The PDK used here is IHP SG13G2 with a modified .lib file: the timing, capacitance and power values were changed, while the .lef, .gds and wire RC files are unchanged. All results below are for the modified .lib, and differ from what the original PDK gives.

<file path="config.mk">
export PLATFORM = ihp-sg13g2
export DESIGN_NAME = mr_scoreboard
export DESIGN_NICKNAME = d
export VERILOG_FILES = /design/src/rtl/mr_scoreboard.sv
export SDC_FILE = /design/constraint.sdc
export NUM_CORES = 1
export LEC_CHECK = 0
export CAP_MARGIN = 20
export CORE_UTILIZATION = 60
export CTS_BUF_LIST = sg13g2_buf_16
export DETAILED_ROUTE_END_ITERATION = 10
export DONT_BUFFER_PORTS = 1
export HOLD_SLACK_MARGIN = 0.06
export LIB_FILES = /design/modified/sg13g2_stdcell_typ_1p20V_25C.lib
export PLACE_DENSITY = 0.89
export SLEW_MARGIN = 40
export SYNTH_ARGS = -nofsm -noshare
export SYNTH_HDL_FRONTEND = slang
export SYNTH_SLANG_ARGS = --single-unit
</file>
<file path="constraint.sdc">
create_clock -name clk -period 1.6 [get_ports clk]
set_clock_uncertainty 0.1 [all_clocks]
set_input_delay 0 -clock clk [delete_from_list [all_inputs] [get_ports clk]]
set_output_delay 0 -clock clk [all_outputs]
set_load 0.1 [all_outputs]
</file>
<file path="src/rtl/mr_scoreboard.sv">
// Register-hazard scoreboard between decode and ALU: per-register pending-write
// counters, an in-flight limit, and a combinational issue ready.
module mr_scoreboard #(
  parameter int CNT_BITS     = 2,
  parameter int MAX_INFLIGHT = 4,
  localparam int IW          = $clog2(MAX_INFLIGHT + 1)
) (
  input  logic          clk,
  input  logic          rst_n,
  input  logic          id_valid,
  input  logic [4:0]    id_rs1,
  input  logic [4:0]    id_rs2,
  input  logic          id_rs1_used,
  input  logic          id_rs2_used,
  input  logic [4:0]    id_rd,
  input  logic          id_rd_we,
  input  logic          alu_ready,
  output logic          id_ready,
  input  logic          wb_valid,
  input  logic [4:0]    wb_reg,
  input  logic          flush,
  output logic [31:0]   pending_mask,
  output logic [IW-1:0] inflight,
  output logic          busy,
  output logic          err_underflow
);

  localparam logic [CNT_BITS-1:0] CNT_MAX = '1;
  localparam logic [IW-1:0]       INF_MAX = IW'(MAX_INFLIGHT);

  logic [CNT_BITS-1:0] cnt_q [32];
  logic [CNT_BITS-1:0] cnt_d [32];
  logic [IW-1:0]       inflight_q, inflight_d;
  logic                err_q, err_d;

  logic raw1, raw2, sat, full, rd_counted;
  logic issue_cnt, retire_req, retire_ok;

  // Hazards look only at registered state, so a retire never bypasses into the same cycle.
  always_comb begin
    rd_counted = id_rd_we && (id_rd != 5'd0);
    raw1       = id_rs1_used && (id_rs1 != 5'd0) && (cnt_q[id_rs1] != '0);
    raw2       = id_rs2_used && (id_rs2 != 5'd0) && (cnt_q[id_rs2] != '0);
    sat        = rd_counted && (cnt_q[id_rd] == CNT_MAX);
    full       = rd_counted && (inflight_q == INF_MAX);
    id_ready   = alu_ready && !flush && !raw1 && !raw2 && !sat && !full;
    issue_cnt  = id_valid && id_ready && rd_counted;
    retire_req = wb_valid && (wb_reg != 5'd0) && !flush;
    retire_ok  = retire_req && (cnt_q[wb_reg] != '0);
  end

  always_comb begin
    for (int r = 0; r < 32; r++) begin
      cnt_d[r] = cnt_q[r];
    end
    inflight_d = inflight_q;
    err_d      = err_q || (retire_req && !retire_ok);

    if (flush) begin
      for (int r = 0; r < 32; r++) begin
        cnt_d[r] = '0;
      end
      inflight_d = '0;
    end else begin
      for (int r = 1; r < 32; r++) begin
        if (issue_cnt && (id_rd == 5'(r)) && !(retire_ok && (wb_reg == 5'(r)))) begin
          cnt_d[r] = cnt_q[r] + CNT_BITS'(1);
        end else if (retire_ok && (wb_reg == 5'(r)) && !(issue_cnt && (id_rd == 5'(r)))) begin
          cnt_d[r] = cnt_q[r] - CNT_BITS'(1);
        end
      end
      case ({issue_cnt, retire_ok})
        2'b10:   inflight_d = inflight_q + IW'(1);
        2'b01:   inflight_d = inflight_q - IW'(1);
        default: inflight_d = inflight_q;
      endcase
    end
    cnt_d[0] = '0;
  end

  always_ff @(posedge clk or negedge rst_n) begin
    if (!rst_n) begin
      for (int r = 0; r < 32; r++) begin
        cnt_q[r] <= '0;
      end
      inflight_q <= '0;
      err_q      <= 1'b0;
    end else begin
      for (int r = 0; r < 32; r++) begin
        cnt_q[r] <= cnt_d[r];
      end
      inflight_q <= inflight_d;
      err_q      <= err_d;
    end
  end

  always_comb begin
    pending_mask = '0;
    for (int r = 1; r < 32; r++) begin
      pending_mask[r] = (cnt_q[r] != '0);
    end
  end

  assign inflight      = inflight_q;
  assign busy          = (inflight_q != '0);
  assign err_underflow = err_q;

endmodule

</file>
<file path="ihp-sg13g2_excerpts/config.mk">
# Some lines of ihp-sg13g2/config.mk
# A value set with ?= is a default, which the design's own settings replace.
export DONT_USE_CELLS += \
sg13g2_lgcp_1 \
sg13g2_sighold \
sg13g2_slgcp_1 \
sg13g2_dfrbp_2
export IO_PLACER_V ?= Metal2
export IO_PLACER_H ?= Metal3
export MIN_ROUTING_LAYER    ?= Metal2
export MAX_ROUTING_LAYER    ?= Metal5
</file>
<file path="ihp-sg13g2_excerpts/tech.lef">
# Some lines of ihp-sg13g2/lef/sg13g2_tech.lef
LAYER Metal2
  TYPE ROUTING ;
  DIRECTION VERTICAL ;
  PITCH 0.48 ;
  WIDTH 0.20 ;
END Metal2
LAYER Metal3
  TYPE ROUTING ;
  DIRECTION HORIZONTAL ;
  PITCH 0.42 ;
  WIDTH 0.20 ;
END Metal3
LAYER Metal4
  TYPE ROUTING ;
  DIRECTION VERTICAL ;
  PITCH 0.48 ;
  WIDTH 0.20 ;
END Metal4
LAYER Metal5
  TYPE ROUTING ;
  DIRECTION HORIZONTAL ;
  PITCH 0.42 ;
  WIDTH 0.20 ;
END Metal5
# Some lines of ihp-sg13g2/lef/sg13g2_stdcell.lef
SITE CoreSite
  CLASS CORE ;
  SIZE 0.48 BY 3.78 ;
END CoreSite
</file>
<file path="ihp-sg13g2_excerpts/setRC.tcl">
# Some lines of ihp-sg13g2/setRC.tcl
# kohm/um and pF/um, for estimates until the routed wires are extracted.
set_layer_rc -layer Metal2 -resistance 2.53519E-03 -capacitance 1.69121E-04
set_layer_rc -layer Metal3 -resistance 1.54329E-03 -capacitance 1.82832E-04
set_layer_rc -layer Metal4 -resistance 6.31424E-04 -capacitance 1.66454E-04
set_layer_rc -layer Metal5 -resistance 6.84051E-04 -capacitance 8.57431E-05
set_wire_rc -signal -resistance 2.07259E-03 -capacitance 1.73072E-04
set_wire_rc -clock -resistance 2.48603E-03 -capacitance 1.44812E-04
</file>
<file path="ihp-sg13g2_excerpts/modified/cells.lib">
/* Modified .lib (not the original IHP SG13G2 values) */
/* Excerpt of the modified library that the flow read. Cells: for some kinds of gate, the type with
   the most instances after synthesis of the first run. Some cells of the worst setup path after
   layout of the first run are included. Some of that path's arcs have their delay table, with only
   the index points near the path's slews and loads. Where several tables fit an arc's edges, the
   slowest sets its delay; tables that set no delay on this path are left out. The other tables are
   samples, cut to their first index points. Other cells, attributes and tables are omitted. */
/* /design/modified/sg13g2_stdcell_typ_1p20V_25C.lib (modified) */
library (sg13g2_stdcell_typ_1p20V_25C) {
  delay_model : table_lookup;
  capacitive_load_unit (1,pf);
  leakage_power_unit : "1pW";
  time_unit : "1ns";
  voltage_unit : "1V";
  input_threshold_pct_fall : 50;
  input_threshold_pct_rise : 50;
  nom_voltage : 1.2;
  output_threshold_pct_fall : 50;
  output_threshold_pct_rise : 50;
  slew_lower_threshold_pct_fall : 20;
  slew_lower_threshold_pct_rise : 20;
  slew_upper_threshold_pct_fall : 80;
  slew_upper_threshold_pct_rise : 80;
  power_lut_template (POWER_7x7ds1) {
    variable_1 : input_transition_time;
    variable_2 : total_output_net_capacitance;
  }
  lu_table_template (TIMING_DELAY_7x7ds1) {
    variable_1 : input_net_transition;
    variable_2 : total_output_net_capacitance;
  }
  power_lut_template (passive_POWER_7x1ds1) {
    variable_1 : input_transition_time;
  }
  cell (sg13g2_a21oi_1) {
    area : 9.072;
    cell_leakage_power : 62.9624;
    pin (Y) {
      direction : "output";
      function : "!((A1*A2)+B1)";
    }
    pin (A1) {
      direction : "input";
      capacitance : 0.00229058;
      rise_capacitance : 0.0022693;
      fall_capacitance : 0.00231186;
    }
    pin (A2) {
      direction : "input";
      capacitance : 0.00231761;
      rise_capacitance : 0.00235282;
      fall_capacitance : 0.0022824;
    }
    pin (B1) {
      direction : "input";
      capacitance : 0.0021875;
      rise_capacitance : 0.00224109;
      fall_capacitance : 0.00213392;
    }
  }
  cell (sg13g2_a221oi_1) {
    area : 14.5152;
    pin (Y) {
      direction : "output";
      function : "!((A1*A2)+(B1*B2)+C1)";
      timing () {
        related_pin : "B1";
        timing_sense : negative_unate;
        timing_type : combinational;
        when : "(A1 * !A2 * B2 * !C1)";
        cell_rise (TIMING_DELAY_7x7ds1) {
          index_1 ("0.0186, 0.0966");
          index_2 ("0.001, 0.0234, 0.039");
          values ( \
            "0.0849377, 0.263646, 0.38607", \
            "0.108673, 0.290096, 0.413051" \
          );
        }
      }
    }
    pin (A1) {
      direction : "input";
      capacitance : 0.00225458;
      rise_capacitance : 0.00223535;
      fall_capacitance : 0.00227381;
    }
    pin (A2) {
      direction : "input";
      capacitance : 0.00228188;
      rise_capacitance : 0.00231858;
      fall_capacitance : 0.00224518;
    }
    pin (B1) {
      direction : "input";
      capacitance : 0.00222264;
      rise_capacitance : 0.00221632;
      fall_capacitance : 0.00222897;
    }
    pin (B2) {
      direction : "input";
      capacitance : 0.00229565;
      rise_capacitance : 0.00234479;
      fall_capacitance : 0.00224651;
    }
    pin (C1) {
      direction : "input";
      capacitance : 0.00217048;
      rise_capacitance : 0.00222936;
      fall_capacitance : 0.00211161;
    }
  }
  cell (sg13g2_and2_1) {
    area : 9.072;
    cell_leakage_power : 125.225;
    pin (X) {
      direction : "output";
      function : "(A*B)";
      timing () {
        related_pin : "A";
        timing_sense : positive_unate;
        timing_type : combinational;
        cell_rise (TIMING_DELAY_7x7ds1) {
          index_1 ("0.0186, 0.0966, 0.174");
          index_2 ("0.001, 0.0234, 0.039");
          values ( \
            "0.0483972, 0.0986099, 0.130513", \
            "0.0718957, 0.122819, 0.154667", \
            "0.087316, 0.138842, 0.170855" \
          );
        }
      }
    }
    pin (A) {
      direction : "input";
      capacitance : 0.0021866;
      rise_capacitance : 0.00218816;
      fall_capacitance : 0.00218504;
    }
    pin (B) {
      direction : "input";
      capacitance : 0.00218106;
      rise_capacitance : 0.00222697;
      fall_capacitance : 0.00213516;
    }
  }
  cell (sg13g2_buf_1) {
    area : 7.2576;
    cell_leakage_power : 55.1585;
    pin (X) {
      direction : "output";
      function : "A";
      timing () {
        related_pin : "A";
        timing_sense : positive_unate;
        timing_type : combinational;
        cell_fall (TIMING_DELAY_7x7ds1) {
          index_1 ("0.0186, 0.0966");
          index_2 ("0.001, 0.0234");
          values ( \
            "0.0379428, 0.0776815", \
            "0.0615465, 0.102338" \
          );
        }
      }
    }
    pin (A) {
      direction : "input";
      capacitance : 0.00228602;
      rise_capacitance : 0.00231566;
      fall_capacitance : 0.00225639;
    }
  }
  cell (sg13g2_dfrbpq_1) {
    area : 48.9888;
    cell_leakage_power : 387.992;
    pin (Q) {
      direction : "output";
      function : "IQ";
      timing () {
        related_pin : "CLK";
        timing_sense : non_unate;
        timing_type : rising_edge;
        cell_fall (TIMING_DELAY_7x7ds1) {
          index_1 ("0.0186, 0.0966, 0.174");
          index_2 ("0.001, 0.0234");
          values ( \
            "0.175885, 0.238395", \
            "0.218759, 0.281412", \
            "0.247582, 0.310202" \
          );
        }
      }
    }
    pin (CLK) {
      direction : "input";
      capacitance : 0.0025758;
      rise_capacitance : 0.0027615;
      fall_capacitance : 0.00235916;
      internal_power () {
        rise_power (passive_POWER_7x1ds1) {
          index_1 ("0.0186, 0.0966");
          values ( \
            "0.0156865, 0.0151379" \
          );
        }
      }
    }
    pin (D) {
      direction : "input";
      capacitance : 0.00132025;
      rise_capacitance : 0.00131086;
      fall_capacitance : 0.00132964;
    }
    pin (RESET_B) {
      direction : "input";
      capacitance : 0.00473059;
      rise_capacitance : 0.00473983;
      fall_capacitance : 0.00472289;
    }
    ff (IQ,IQN) {
      clear : "RESET_B'";
      clocked_on : "CLK";
      next_state : "D";
    }
  }
  cell (sg13g2_inv_1) {
    area : 5.4432;
    cell_leakage_power : 64.8933;
    pin (Y) {
      direction : "output";
      function : "!(A)";
      timing () {
        related_pin : "A";
        timing_sense : negative_unate;
        timing_type : combinational;
        cell_rise (TIMING_DELAY_7x7ds1) {
          index_1 ("0.0186, 0.0966");
          index_2 ("0.001, 0.0234");
          values ( \
            "0.0187139, 0.0772562", \
            "0.0362484, 0.115915" \
          );
        }
      }
    }
    pin (A) {
      direction : "input";
      capacitance : 0.00283878;
      rise_capacitance : 0.00289001;
      fall_capacitance : 0.00278755;
    }
  }
  cell (sg13g2_mux2_1) {
    area : 18.144;
    pin (X) {
      direction : "output";
      function : "(!S*A0)+(S*A1)";
      timing () {
        related_pin : "A0";
        timing_sense : positive_unate;
        timing_type : combinational;
        cell_fall (TIMING_DELAY_7x7ds1) {
          index_1 ("0.0186, 0.0966");
          index_2 ("0.001, 0.0234, 0.039");
          values ( \
            "0.0699735, 0.123564, 0.150547", \
            "0.0927238, 0.147099, 0.174217" \
          );
        }
      }
    }
    pin (A0) {
      direction : "input";
      capacitance : 0.00214102;
      rise_capacitance : 0.00217372;
      fall_capacitance : 0.00210832;
    }
    pin (A1) {
      direction : "input";
      capacitance : 0.00222115;
      rise_capacitance : 0.00225371;
      fall_capacitance : 0.00218859;
    }
    pin (S) {
      direction : "input";
      capacitance : 0.00388874;
      rise_capacitance : 0.00392437;
      fall_capacitance : 0.0038531;
    }
  }
  cell (sg13g2_mux4_1) {
    area : 38.1024;
    cell_leakage_power : 278.985;
    pin (X) {
      direction : "output";
      function : "(A0*(!S0*!S1))+(A1*(S0*!S1))+(A2*(!S0*S1))+(A3*(S0*S1))";
      internal_power () {
        related_pin : "S1";
        rise_power (POWER_7x7ds1) {
          index_1 ("0.0186, 0.0966");
          index_2 ("0.001, 0.0234, 0.039");
          values ( \
            "0.00795702, 0.00827717, 0.00832607", \
            "0.00827096, 0.00865873, 0.00868419" \
          );
        }
      }
    }
    pin (A0) {
      direction : "input";
      capacitance : 0.00214245;
      rise_capacitance : 0.00217593;
      fall_capacitance : 0.00210897;
    }
    pin (A1) {
      direction : "input";
      capacitance : 0.002125;
      rise_capacitance : 0.00215642;
      fall_capacitance : 0.00209358;
    }
    pin (A2) {
      direction : "input";
      capacitance : 0.00214141;
      rise_capacitance : 0.00217356;
      fall_capacitance : 0.00210926;
    }
    pin (A3) {
      direction : "input";
      capacitance : 0.00218896;
      rise_capacitance : 0.00222021;
      fall_capacitance : 0.00215771;
    }
    pin (S0) {
      direction : "input";
      capacitance : 0.00635156;
      rise_capacitance : 0.00756961;
      fall_capacitance : 0.00513351;
    }
    pin (S1) {
      direction : "input";
      capacitance : 0.0038639;
      rise_capacitance : 0.00390644;
      fall_capacitance : 0.00382136;
    }
  }
  cell (sg13g2_nand3_1) {
    area : 9.072;
    cell_leakage_power : 64.5168;
    pin (Y) {
      direction : "output";
      function : "!(A*B*C)";
      timing () {
        related_pin : "A";
        timing_sense : negative_unate;
        timing_type : combinational;
        cell_rise (TIMING_DELAY_7x7ds1) {
          index_1 ("0.0186, 0.0966, 0.174");
          index_2 ("0.001, 0.0234");
          values ( \
            "0.0166521, 0.0581017", \
            "0.0320412, 0.0860392", \
            "0.0396776, 0.10824" \
          );
        }
      }
    }
    pin (A) {
      direction : "input";
      capacitance : 0.00213103;
      rise_capacitance : 0.00215765;
      fall_capacitance : 0.00210441;
    }
    pin (B) {
      direction : "input";
      capacitance : 0.00222702;
      rise_capacitance : 0.00230503;
      fall_capacitance : 0.00214901;
    }
    pin (C) {
      direction : "input";
      capacitance : 0.00220459;
      rise_capacitance : 0.00229419;
      fall_capacitance : 0.00211499;
    }
  }
  cell (sg13g2_nor2_1) {
    area : 7.2576;
    cell_leakage_power : 58.0465;
    pin (Y) {
      direction : "output";
      function : "!(A+B)";
      timing () {
        related_pin : "B";
        timing_sense : negative_unate;
        timing_type : combinational;
        cell_rise (TIMING_DELAY_7x7ds1) {
          index_1 ("0.0186, 0.0966");
          index_2 ("0.001, 0.0234");
          values ( \
            "0.0280005, 0.132628", \
            "0.0460715, 0.160519" \
          );
        }
      }
    }
    pin (A) {
      direction : "input";
      capacitance : 0.00264539;
      rise_capacitance : 0.0026206;
      fall_capacitance : 0.00267019;
    }
    pin (B) {
      direction : "input";
      capacitance : 0.00253958;
      rise_capacitance : 0.00260371;
      fall_capacitance : 0.00247545;
    }
  }
  cell (sg13g2_o21ai_1) {
    area : 9.072;
    cell_leakage_power : 106.378;
    pin (Y) {
      direction : "output";
      function : "!((A1+A2)*B1)";
      timing () {
        related_pin : "A1";
        timing_sense : negative_unate;
        timing_type : combinational;
        cell_rise (TIMING_DELAY_7x7ds1) {
          index_1 ("0.0186, 0.0966");
          index_2 ("0.001, 0.0234");
          values ( \
            "0.0588205, 0.196792", \
            "0.0839065, 0.225308" \
          );
        }
      }
    }
    pin (A1) {
      direction : "input";
      capacitance : 0.0032704;
      rise_capacitance : 0.00336025;
      fall_capacitance : 0.00318055;
    }
    pin (A2) {
      direction : "input";
      capacitance : 0.00324038;
      rise_capacitance : 0.00342171;
      fall_capacitance : 0.00305905;
    }
    pin (B1) {
      direction : "input";
      capacitance : 0.00311334;
      rise_capacitance : 0.00320063;
      fall_capacitance : 0.00302605;
    }
  }
  cell (sg13g2_or2_1) {
    area : 9.072;
    cell_leakage_power : 108.001;
    pin (X) {
      direction : "output";
      function : "(A+B)";
    }
    pin (A) {
      direction : "input";
      capacitance : 0.00259219;
      rise_capacitance : 0.00258227;
      fall_capacitance : 0.0026021;
    }
    pin (B) {
      direction : "input";
      capacitance : 0.00241198;
      rise_capacitance : 0.00246641;
      fall_capacitance : 0.00235753;
    }
  }
  cell (sg13g2_or4_1) {
    area : 14.5152;
    pin (X) {
      direction : "output";
      function : "(A+B+C+D)";
      timing () {
        related_pin : "D";
        timing_sense : positive_unate;
        timing_type : combinational;
        cell_fall (TIMING_DELAY_7x7ds1) {
          index_1 ("0.0186, 0.0966, 0.174");
          index_2 ("0.001, 0.0234, 0.039");
          values ( \
            "0.147753, 0.238811, 0.282802", \
            "0.174905, 0.266335, 0.309926", \
            "0.200075, 0.291924, 0.335836" \
          );
        }
      }
    }
    pin (A) {
      direction : "input";
      capacitance : 0.00271724;
      rise_capacitance : 0.00273107;
      fall_capacitance : 0.00270341;
    }
    pin (B) {
      direction : "input";
      capacitance : 0.00262201;
      rise_capacitance : 0.00265886;
      fall_capacitance : 0.00258516;
    }
    pin (C) {
      direction : "input";
      capacitance : 0.00258761;
      rise_capacitance : 0.00264114;
      fall_capacitance : 0.00253409;
    }
    pin (D) {
      direction : "input";
      capacitance : 0.0025014;
      rise_capacitance : 0.0026109;
      fall_capacitance : 0.00239191;
    }
  }
  cell (sg13g2_tielo) {
    area : 7.2576;
    cell_leakage_power : 51.4847;
    pin (L_LO) {
      direction : "output";
      function : "0";
    }
  }
  cell (sg13g2_xnor2_1) {
    area : 14.5152;
    cell_leakage_power : 210.348;
    pin (Y) {
      direction : "output";
      function : "!(A^B)";
      timing () {
        related_pin : "B";
        timing_sense : positive_unate;
        timing_type : combinational;
        when : "A";
        cell_fall (TIMING_DELAY_7x7ds1) {
          index_1 ("0.0966, 0.174");
          index_2 ("0.001, 0.0234, 0.039");
          values ( \
            "0.120591, 0.22924, 0.303297", \
            "0.144708, 0.254699, 0.32873" \
          );
        }
      }
      internal_power () {
        related_pin : "B";
        rise_power (POWER_7x7ds1) {
          index_1 ("0.0186, 0.0966");
          index_2 ("0.001, 0.0234");
          values ( \
            "0.012807, 0.0127538", \
            "0.0122641, 0.0125179" \
          );
        }
      }
    }
    pin (A) {
      direction : "input";
      capacitance : 0.0053407;
      rise_capacitance : 0.00537223;
      fall_capacitance : 0.00530917;
    }
    pin (B) {
      direction : "input";
      capacitance : 0.00483389;
      rise_capacitance : 0.00485413;
      fall_capacitance : 0.00481366;
    }
  }
}
</file>
# results with the modified .lib
* Cells and area after synthesis of the first run, for the excerpt's cell types
Cells by type:
- dfrbpq_1 | count 66, area 3233.3 um2
- nand3_1 | count 59, area 535.2 um2
- a21oi_1 | count 54, area 489.9 um2
- buf_1 | count 52, area 377.4 um2
- nor2_1 | count 50, area 362.9 um2
- xnor2_1 | count 49, area 711.2 um2
- o21ai_1 | count 48, area 435.5 um2
- inv_1 | count 46, area 250.4 um2
- and2_1 | count 35, area 317.5 um2
- or2_1 | count 25, area 226.8 um2
- mux4_1 | count 21, area 800.2 um2
- mux2_1 | count 12, area 217.7 um2
- or4_1 | count 11, area 159.7 um2
- a221oi_1 | count 9, area 130.6 um2
- tielo | count 1, area 7.3 um2
- types not in the excerpt (22) | count 296, area 3296.2 um2
- total | count 834, area 11551.7 um2

* Slew, load and delay along the final worst setup path of the first run
Loads are pin plus wire capacitance. Wire resistance can move a delay away from a plain table lookup.
Launch: kind register -> register, launch clock arrival 0.1448 ns
Arc by arc:
- dfrbpq_1 | arc CLK to Q, transitions rise to fall, wire delay to the input 0.0000 ns, input transition 0.0159 ns, output load 0.0224 pF, cell delay 0.2340 ns
- mux2_1 | arc A0 to X, transitions fall to fall, wire delay to the input 0.0004 ns, input transition 0.0870 ns, output load 0.0030 pF, cell delay 0.0948 ns
- a221oi_1 | arc B1 to Y, transitions fall to rise, wire delay to the input 0.0000 ns, input transition 0.0260 ns, output load 0.0095 pF, cell delay 0.1551 ns
- or4_1 | arc D to X, transitions rise to rise, wire delay to the input 0.0002 ns, input transition 0.1606 ns, output load 0.0112 pF, cell delay 0.1521 ns
- a22oi_1 | arc B2 to Y, transitions rise to fall, wire delay to the input 0.0002 ns, input transition 0.0601 ns, output load 0.0148 pF, cell delay 0.0991 ns
- or3_2 | arc A to X, transitions fall to fall, wire delay to the input 0.0002 ns, input transition 0.0984 ns, output load 0.0192 pF, cell delay 0.2425 ns
- buf_1 | arc A to X, transitions fall to fall, wire delay to the input 0.0005 ns, input transition 0.0679 ns, output load 0.0185 pF, cell delay 0.0841 ns
- buf_8 | arc A to X, transitions fall to fall, wire delay to the input 0.0004 ns, input transition 0.0476 ns, output load 0.0492 pF, cell delay 0.0668 ns
- or4_1 | arc D to X, transitions fall to fall, wire delay to the input 0.0011 ns, input transition 0.0243 ns, output load 0.0210 pF, cell delay 0.2306 ns
- xnor2_1 | arc B to Y, transitions fall to fall, wire delay to the input 0.0006 ns, input transition 0.1092 ns, output load 0.0064 pF, cell delay 0.1510 ns
- nor2_1 | arc B to Y, transitions fall to rise, wire delay to the input 0.0001 ns, input transition 0.0721 ns, output load 0.0106 pF, cell delay 0.0882 ns
At the end point: arrival 1.7470 ns, data required time 1.4947 ns, slack -0.2523 ns

# results with the modified .lib
==> flow_summary.json, run 1 <==
{
  "cpMostUsedCell": "or4_1",
  "critPathTopFamily": "simple AND/OR/NAND/NOR gates",
  "placementRows": 36,
  "fin_area_um2": 14700,
  "clockRootBuffer": "buf_16",
  "ys.flop_type": "dfrbpq_1",
  "grt_max_degree": 67,
  "layout_min_cycle_time_ns": 1.85,
  "cp-end-kind": "register",
  "peakVddDrop_mv": 5.06,
  "max_freq_mhz": 540,
  "cp_slowest_stage_delay_ns": 0.24,
  "synth_seq_cells": 66,
  "rsz0062_at_grt": "yes",
  "via_count": 8838,
  "io_pins": 67,
  "yosys_warnings": 1,
  "synth_top_area_frac": 0.280,
  "outcome": "finished with violations",
  "finalHoldViolations": 0,
  "drv_fanout": 2,
  "metal3_length_mm": 16.8,
  "drt-pass1-iter-count": 6,
  "crit_slowest_cell": "or3_2",
  "die_h_um": 174,
  "slew_headroom": 0.840,
  "maxSlewViolCount": 0,
  "setup_slack_ns": -0.252,
  "ant_nets": 0,
  "cts_buffers": 17,
  "holdCritPathClass": "input pin to register",
  "overflow": 0,
  "path_clk_slew_ns": 0.02,
  "initial_core_util": 0.614,
  "critical_path.startpoint": "cnt_q[58]",
  "path_buf_inv": 2,
  "powerDensity_nw_per_um2": 447,
  "viasPerCell": 8.43,
  "clock_tree.buffer_depth": 2,
  "clock_latency_ns": 0.15,
  "dp_hpwl_mm": 21.1,
  "r2r-start": "cnt_q[58]",
  "syn_avg_cell_area_um2": 13.9,
  "pre_cts_slack_ns": -0.0914,
  "tritoncts": "done",
  "track_usage": 0.147,
  "synth_nets": 863,
  "die_x_um": 174,
  "syn_area_um2": 11600,
  "syn_inst": 834,
  "period_share": 1.16,
  "worst_pin_slew_ns": 0.400,
  "drcViolationCount": 0,
  "drive_above_1_share": 0.172,
  "p_leak_nw": 316,
  "htree_levels": 4,
  "synth.distinct_cells": 37,
  "antenna_found_initial": 0,
  "path_cells": "mux2_1 > a221oi_1 > or4_1 > a22oi_1 > or3_2 > buf_1 > buf_8 > or4_1 > xnor2_1 > nor2_1",
  "drt_iter0_markers": 1547,
  "ys_top_cells_by_area": "dfrbpq_1, mux4_1, xnor2_1",
  "placed_area_um2": 11800,
  "cp_max_fo": 5,
  "path_class": "register to register",
  "synth_seq_area_share": 0.280,
  "arrival_ns": 1.75,
  "place_congestion": 0.584,
  "min_from": "flush",
  "holdWs_ns": 0.0671,
  "routed-wl-metal4_mm": 10.9,
  "wl_metal2_mm": 15.5,
  "setup_violations": 66,
  "post_drt_wl_per_cell_um": 42.2,
  "grt_pass1_vias": 7097,
  "n_antenna_cell": 0,
  "cts.sinks": 66,
  "cap_violations": 0,
  "power_mw": 6.56,
  "final_core_util": 0.780,
  "syn_to_final_growth_pct": 27.0,
  "grt_pass1_wl_mm": 51.0,
  "cp.required_ns": 1.49,
  "synth_top_area_cell": "dfrbpq_1",
  "violations": "max-fanout violations, negative setup slack",
  "nNetsFinal": 1065,
  "setup.worst_path.start_class": "register",
  "die_area_um2": 30200,
  "wl_mm": 44.2,
  "taps": 0,
  "design.core.area_um2": 18800,
  "io_buffers": 0
}
[layer usage]
metal   part of all wire  global-route usage  vias up
Metal1                 -                   -     3407
Metal2              0.35               0.358     3917
Metal3              0.38               0.216     1346
Metal4              0.25              0.0345      168
Metal5             0.024                   0        -
[worst register-to-register path, stage delays in order (launching register included)]
cell and delay (ns):
dfrbpq_1 0.23, mux2_1 0.10, a221oi_1 0.16, or4_1 0.15, a22oi_1 0.10, or3_2 0.24
buf_1 0.08, buf_8 0.07, or4_1 0.23, xnor2_1 0.15, nor2_1 0.09
[cells in the mapped netlist, types with 22 or more instances]
master    number
dfrbpq_1      66
and2_1        35
nand4_1       43
o21ai_1       48
nand2_1       41
a21oi_1       54
buf_2         24
buf_1         52
nand3_1       59
xnor2_1       49
nand2b_1      25
inv_1         46
nor2b_1       33
or2_1         25
nor3_1        22
nor2_1        50
[metrics by stage]
step / cells / TNS (ns)
2_1_floorplan: 834 / 0
3_3_place_gp: 893 / -0.103
3_5_place_dp: 893 / -0.519
4_1_cts: 983 / -0.297
5_1_grt: 1049 / -10.08
6_report: 1049 / -7.54
[registers in the layout, indices dropped and copies added (netlist names)]
signal         count
err_underflow      1
cnt_q             62
inflight           3
[worst paths after layout]
path                                    end  depth (start not counted)  slack, ns
worst max-delay path              cnt_q[36]                         10      -0.25
worst min-delay path            inflight[2]                          3       0.07
worst max register to register    cnt_q[36]                         10      -0.25
worst min register to register     cnt_q[9]                          2       0.25
max in group asynchronous         cnt_q[53]                          5       0.59
min in group asynchronous         cnt_q[44]                          3       0.43
[report_power, final]
group | total [mW] | internal (mW) | switching (mW)
Clock | 2.72 | 1.99 | 0.727
Sequential | 3.20 | 3.20 | 0.00314
Combinational | 0.644 | 0.308 | 0.336
[cell families after synthesis]
logic type,Yosys count,share of synthesized area
and+or+nand+nor,402,0.337
buffers and inverters,140,0.108
AOI/OAI and AO/OA,137,0.118
DFF,66,0.280
xor gates and xnor gates,55,0.0691
muxes,33,0.0881
other,1,0.000628
[timing repair]
item	CTS	global route
endpoints found under the setup margin	33	67
hold endpoints to repair	131	47
hold buffers	29	5
resized for setup	20	113
cloned	0	0
pin swaps	17	78
setup buffers	30	46
[cell type report]
| type | instances | area (um^2) |
|---|---|---|
| fill | 602 | 4140 |
| clock inverter | 15 | 81.6 |
| inverter | 46 | 261 |
| tie | 1 | 7.26 |
| clock buffer | 17 | 771 |
| timing repair buffer | 277 | 2940 |
| sequential | 66 | 3260 |
| multi-input combinational | 627 | 7340 |
[layout by cell type, fill, tap and decap left out, types with 22 or more instances in the layout]
master,Yosys,routed
buf_16,3,22
dfrbpq_1,66,51
nor2_1,50,40
buf_1,52,165
a21oi_1,54,40
nor2b_1,33,33
nand3_1,59,59
dlygate4sd3_1,0,31
buf_2,24,48
o21ai_1,48,48
and2_1,35,35
nand2_1,41,41
xnor2_1,49,49
nand4_1,43,43
nand2b_1,25,25
inv_1,46,55
Note: power is estimated with default switching activity, not from simulation.
==> inputs of run 2 (changes only) <==
Settings changed: ABC_AREA from default to 1.
# results with the modified .lib
==> flow_summary.json, run 2 <==
{
  "outcome": "finished with violations",
  "violations": "max-fanout violations",
  "holdWs_ns": 0.0724,
  "synth_top_area_cell": "dfrbpq_1",
  "cp_max_fo": 8,
  "regMostFlops": "cnt_q",
  "peakVddDrop_mv": 17.6,
  "ant_nets": 0,
  "overflow": 0,
  "drt-pass1-iter-count": 5,
  "cp_slowest_stage_delay_ns": 0.19,
  "wl_mm": 33.2,
  "wl_metal2_mm": 13.6,
  "synth.distinct_cells": 31,
  "multi_input_area_um2": 7910,
  "holdCritPathClass": "input pin to register",
  "via_count": 8314,
  "die_x_um": 180,
  "r2r-end": "cnt_q[55]",
  "nNetsFinal": 1306,
  "r2r_setup_slack_ns": 0.04,
  "fill_cells": 1020,
  "setup_slack_ns": 0.0403,
  "path_class": "register to register",
  "syn_area_um2": 12700,
  "die_area_um2": 32500,
  "tritoncts": "done",
  "grt_pass1_wl_mm": 49.0,
  "dp_cells": 1217,
  "syn_inst": 1164,
  "stdcell_count": 1289,
  "placementRows": 38,
  "n_antenna_cell": 0,
  "die_h_um": 180,
  "clock_latency_ns": 0.15,
  "cp.required_ns": 1.52,
  "cp-end-kind": "register",
  "crit_slowest_cell": "dfrbpq_1",
  "synth_top_area_frac": 0.255,
  "maxSlewViolCount": 0,
  "drt_iter0_markers": 881,
  "critical_path.startpoint": "cnt_q[16]",
  "drcViolationCount": 0,
  "rsz0062_at_grt": "yes",
  "cts_buffers": 17,
  "yosys_warnings": 1,
  "min_from": "id_rd[0]",
  "htree_levels": 4,
  "routed-wl-metal4_mm": 4.78,
  "layout_common_cells": "nand2_1, nand3_1, inv_1",
  "arrival_ns": 1.48,
  "clock_tree.buffer_depth": 2,
  "p_leak_nw": 425,
  "final_core_util": 0.675,
  "synth_nets": 1193,
  "setup.worst_path.start_class": "register",
  "initial_core_util": 0.608,
  "viasPerCell": 6.45,
  "finalHoldViolations": 0,
  "cpMostUsedCell": "nand2_1",
  "top_layer": "Metal5",
  "dp_hpwl_mm": 23.5,
  "powerDensity_nw_per_um2": 548,
  "cts.sinks": 66,
  "max_freq_mhz": 641,
  "yosys-top-cells-count": "nand2_1, nand3_1, inv_1, nor2_1, nand2b_1",
  "r2r_cells": 18,
  "synth_most_common_cell": "nand2_1",
  "synth_seq_cells": 66,
  "cap_violations": 0,
  "io_buffers": 0,
  "metal3_length_mm": 14.6,
  "post_drt_wl_per_cell_um": 25.7,
  "r2r-start": "cnt_q[16]",
  "pre_cts_slack_ns": 0.105,
  "path_clk_slew_ns": 0.02,
  "largest_reg_flops": 62,
  "ys_top_cells_by_area": "dfrbpq_1, nand2_1, nand3_1",
  "taps": 0,
  "design.core.area_um2": 20800,
  "drive_above_1_share": 0.116,
  "holdPathStages": 6,
  "grt_pass1_vias": 7478,
  "ys.flop_type": "dfrbpq_1",
  "slew_headroom": 0.843,
  "cp-endpoint": "cnt_q[55]",
  "layout_min_cycle_time_ns": 1.56,
  "place_congestion": 0.564,
  "grt_max_degree": 67,
  "synth_seq_area_share": 0.255,
  "syn_to_final_growth_pct": 11.0,
  "antenna_found_initial": 0,
  "path_cells": "nor2_1 > buf_1 > inv_1 > nand2_1 > nand4_1 > nand2_1 > nand3_1 > nor2_1 > nor2_1 > nand2_2 > nor2_2 > buf_1 > nand2_1 > inv_1 > nand2_1 > nand3_1 > nand2b_1 > nand2b_2",
  "period_share": 0.975,
  "regArea_um2": 3260,
  "worst_pin_slew_ns": 0.394,
  "clockRootBuffer": "buf_16",
  "setup_violations": 0,
  "io_pins": 67,
  "power_mw": 7.70,
  "final_common_cell": "nand2_1",
  "syn_avg_cell_area_um2": 10.9,
  "drv_fanout": 1,
  "track_usage": 0.130
}
[run 2: cell count changes after synthesis, moves of 26 or more]
cell / previous run / this run
nor2_1: 50 / 117
nand2_1: 41 / 374
xnor2_1: 49 / 0
nand2_2: 0 / 30
and2_1: 35 / 9
nand2b_1: 25 / 91
nand4_1: 43 / 13
a21oi_1: 54 / 9
o21ai_1: 48 / 20
buf_1: 52 / 18
nor2_2: 2 / 33
nand3_1: 59 / 135
inv_1: 46 / 118
[run 2: how the worst min path moves through the flow]
| stage | endpoint | slack (ns) |
|---|---|---|
| 2_1_floorplan | cnt_q[0] | 0.01 |
| 3_3_place_gp | cnt_q[10] | 0.004 |
| 3_5_place_dp | cnt_q[10] | 0.006 |
| 4_1_cts | cnt_q[42] | 0.06 |
| 5_1_grt | cnt_q[37] | 0.06 |
| 6_report | cnt_q[59] | 0.07 |
[run 2: through the flow]
| stage | TNS [ns] | cell area [um^2] |
|---|---|---|
| after floorplan | 0 | 12700 |
| after global placement | 0 | 12600 |
| after detailed placement | 0 | 12600 |
| after CTS | 0 | 13800 |
| after global routing | -0.121 | 14100 |
| final | 0 | 14100 |
[run 2: report_power, final]
group          internal [mW]  total (mW)  switching [mW]
clock                   1.99        2.64           0.650
combinational          0.515        1.56            1.04
sequential              3.43        3.50          0.0763
total                   5.93        7.70            1.77
[run 2: per-layer routing]
metal | up-vias | track usage
Metal5 | - | 0.00203
Metal2 | 3638 | 0.306
Metal1 | 3886 | -
Metal3 | 769 | 0.203
Metal4 | 21 | 0.0207
[run 2: area by class of cell]
class	instances	share of cell area
multi-input combinational	922	0.563
inverter	130	0.0545
clock buffer	17	0.0549
tie	1	0.000516
sequential	66	0.232
timing repair buffer	139	0.0902
clock inverter	14	0.00542
[run 2: kinds of logic after synthesis]
logic type | count (synthesis) | synth area share
AOI/OAI and AO/OA | 37 | 0.0279
DFF | 66 | 0.255
other | 1 | 0.000573
and+or+nand+nor | 874 | 0.580
muxes | 2 | 0.00287
xor gates and xnor gates | 9 | 0.0103
buffers and inverters | 175 | 0.123
[run 2: critical path: cells and delay by family, from the launching register on]
family | cells | cell delay [ns]
buffers and inverters | 4 | 0.26
and+or+nand+nor | 14 | 0.87
DFF | 1 | 0.19
[run 2: repair_timing]
action                                  CTS  global route
setup buffers                             0             9
endpoints found under the hold margin   112             0
endpoints found under the setup margin    0            65
gates resized for setup                   0            34
hold buffers                             19             0
==> inputs of run 3 (changes only) <==
Clock period 1.6 ns to 1.8 ns, I/O delays scaled along.
# results with the modified .lib
==> flow_summary.json, run 3 (same netlist as run 2, synthesis figures left out) <==
{
  "min_from": "id_rd[0]",
  "nNetsFinal": 1267,
  "cts_buffers": 17,
  "ant_nets": 0,
  "clock_tree.buffer_depth": 2,
  "drt_iter0_markers": 815,
  "design.core.area_um2": 20800,
  "period_share": 0.949,
  "max_freq_mhz": 585,
  "cpMostUsedCell": "nor2_1",
  "htree_levels": 4,
  "violations": "max-fanout violations",
  "drcViolationCount": 0,
  "finalHoldViolations": 0,
  "die_area_um2": 32500,
  "setup_violations": 0,
  "crit_slowest_cell": "dlygate4sd3_1",
  "slew_headroom": 0.848,
  "drive_above_1_share": 0.0992,
  "regMostFlops": "cnt_q",
  "setup_tns_ns": 0,
  "grt_pass1_wl_mm": 49.4,
  "largest_reg_flops": 62,
  "dp_cells": 1185,
  "antenna_found_initial": 0,
  "die_h_um": 180,
  "syn_to_final_growth_pct": 8.06,
  "r2r-start": "cnt_q[26]",
  "path_cells": "nor2_1 > buf_1 > inv_1 > nand2_1 > nand3_1 > nand2_1 > nand3_1 > nor2_1 > nor2_1 > nand2_2 > nand4_1 > dlygate4sd3_1 > mux2_1 > o21ai_1",
  "overflow": 0,
  "holdWs_ns": 0.0563,
  "cp.required_ns": 1.70,
  "cp-end-kind": "register",
  "io_pins": 67,
  "layout_common_cells": "nand2_1, nand3_1, inv_1",
  "cap_violations": 0,
  "dp_hpwl_mm": 23.6,
  "grt_pass1_vias": 7485,
  "track_usage": 0.130,
  "layout_min_cycle_time_ns": 1.71,
  "clockRootBuffer": "buf_16",
  "path_clk_slew_ns": 0.02,
  "die_x_um": 180,
  "final_common_cell": "nand2_1",
  "n_antenna_cell": 0,
  "drt-pass1-iter-count": 5,
  "placementRows": 38,
  "outcome": "finished with violations",
  "cts.sinks": 66,
  "place_congestion": 0.556,
  "cp_slowest_stage_delay_ns": 0.30,
  "post_drt_wl_per_cell_um": 25.8,
  "tritoncts": "done",
  "cp_max_fo": 5,
  "setup.worst_path.start_class": "register",
  "clock_latency_ns": 0.15,
  "peakVddDrop_mv": 52.7,
  "rsz0062_at_grt": "no",
  "arrival_ns": 1.61,
  "viasPerCell": 6.47,
  "taps": 0,
  "powerDensity_nw_per_um2": 496,
  "grt_max_degree": 67,
  "holdCritPathClass": "input pin to register",
  "critPathTopFamily": "simple AND/OR/NAND/NOR gates",
  "worst_pin_slew_ns": 0.382,
  "via_count": 8082,
  "wl_mm": 32.3,
  "p_leak_nw": 440,
  "path_buf_inv": 3,
  "drv_fanout": 1,
  "stdcell_count": 1250,
  "critical_path.startpoint": "cnt_q[26]",
  "path_class": "register to register",
  "io_buffers": 0,
  "power_mw": 6.79,
  "maxSlewViolCount": 0,
  "initial_core_util": 0.608
}
run 3: per-stage QoR:
stage	setup WS, ns	utilization	area [um^2]
2_1_floorplan	0.265	-	12700
3_3_place_gp	0.175	0.595	12400
3_5_place_dp	0.127	0.595	12400
4_1_cts	0.0157	0.650	13500
5_1_grt	0.0253	0.657	13700
6_report	0.0909	0.657	13700
run 3: tightest hold or removal path, stage by stage:
cell,delay [ns]
inv_2,0.04
nand2_2,0.04
nor2_2,0.05
nand3_1,0.04
o21ai_1,0.04
nand2b_1,0.04
run 3: worst paths after layout:
| kind | slack, ns | depth (start not counted) | end |
|---|---|---|---|
| min in group asynchronous | 0.32 | 2 | cnt_q[46] |
| max in group asynchronous | 0.88 | 4 | cnt_q[33] |
| worst max-delay path | 0.09 | 14 | inflight[1] |
| worst min register to register | 0.20 | 2 | cnt_q[47] |
| worst max register to register | 0.09 | 14 | inflight[1] |
| worst min-delay path | 0.06 | 6 | cnt_q[59] |
run 3: timing repair:
item                                   in CTS  in global routing
setup endpoints to repair                   0                 53
setup buffers                               0                  3
resized for setup                           0                 13
hold buffers                               19                  0
endpoints found under the hold margin     106                  0
run 3: area by class of cell:
| type | instances | area [um^2] |
|---|---|---|
| fillers | 1053 | 7140 |
| clock buffers | 17 | 771 |
| tie cells | 1 | 7.26 |
| flip-flops and latches | 66 | 3230 |
| repair buffers | 100 | 962 |
| inverters | 130 | 762 |
| clock inverters | 14 | 76.2 |
| multi-input cells | 922 | 7870 |
run 3: power breakdown:
part,total [mW],switching [mW],internal [mW]
sequential,3.12,0.0829,3.04
clock,2.35,0.578,1.77
combinational,1.32,0.897,0.420
total,6.79,1.56,5.23
run 3: layer usage:
layer,global-route usage,wire (um),share of wire
Metal5,0,85,0.0026
Metal4,0.0165,4320,0.13
Metal3,0.203,14300,0.44
Metal2,0.315,13500,0.42
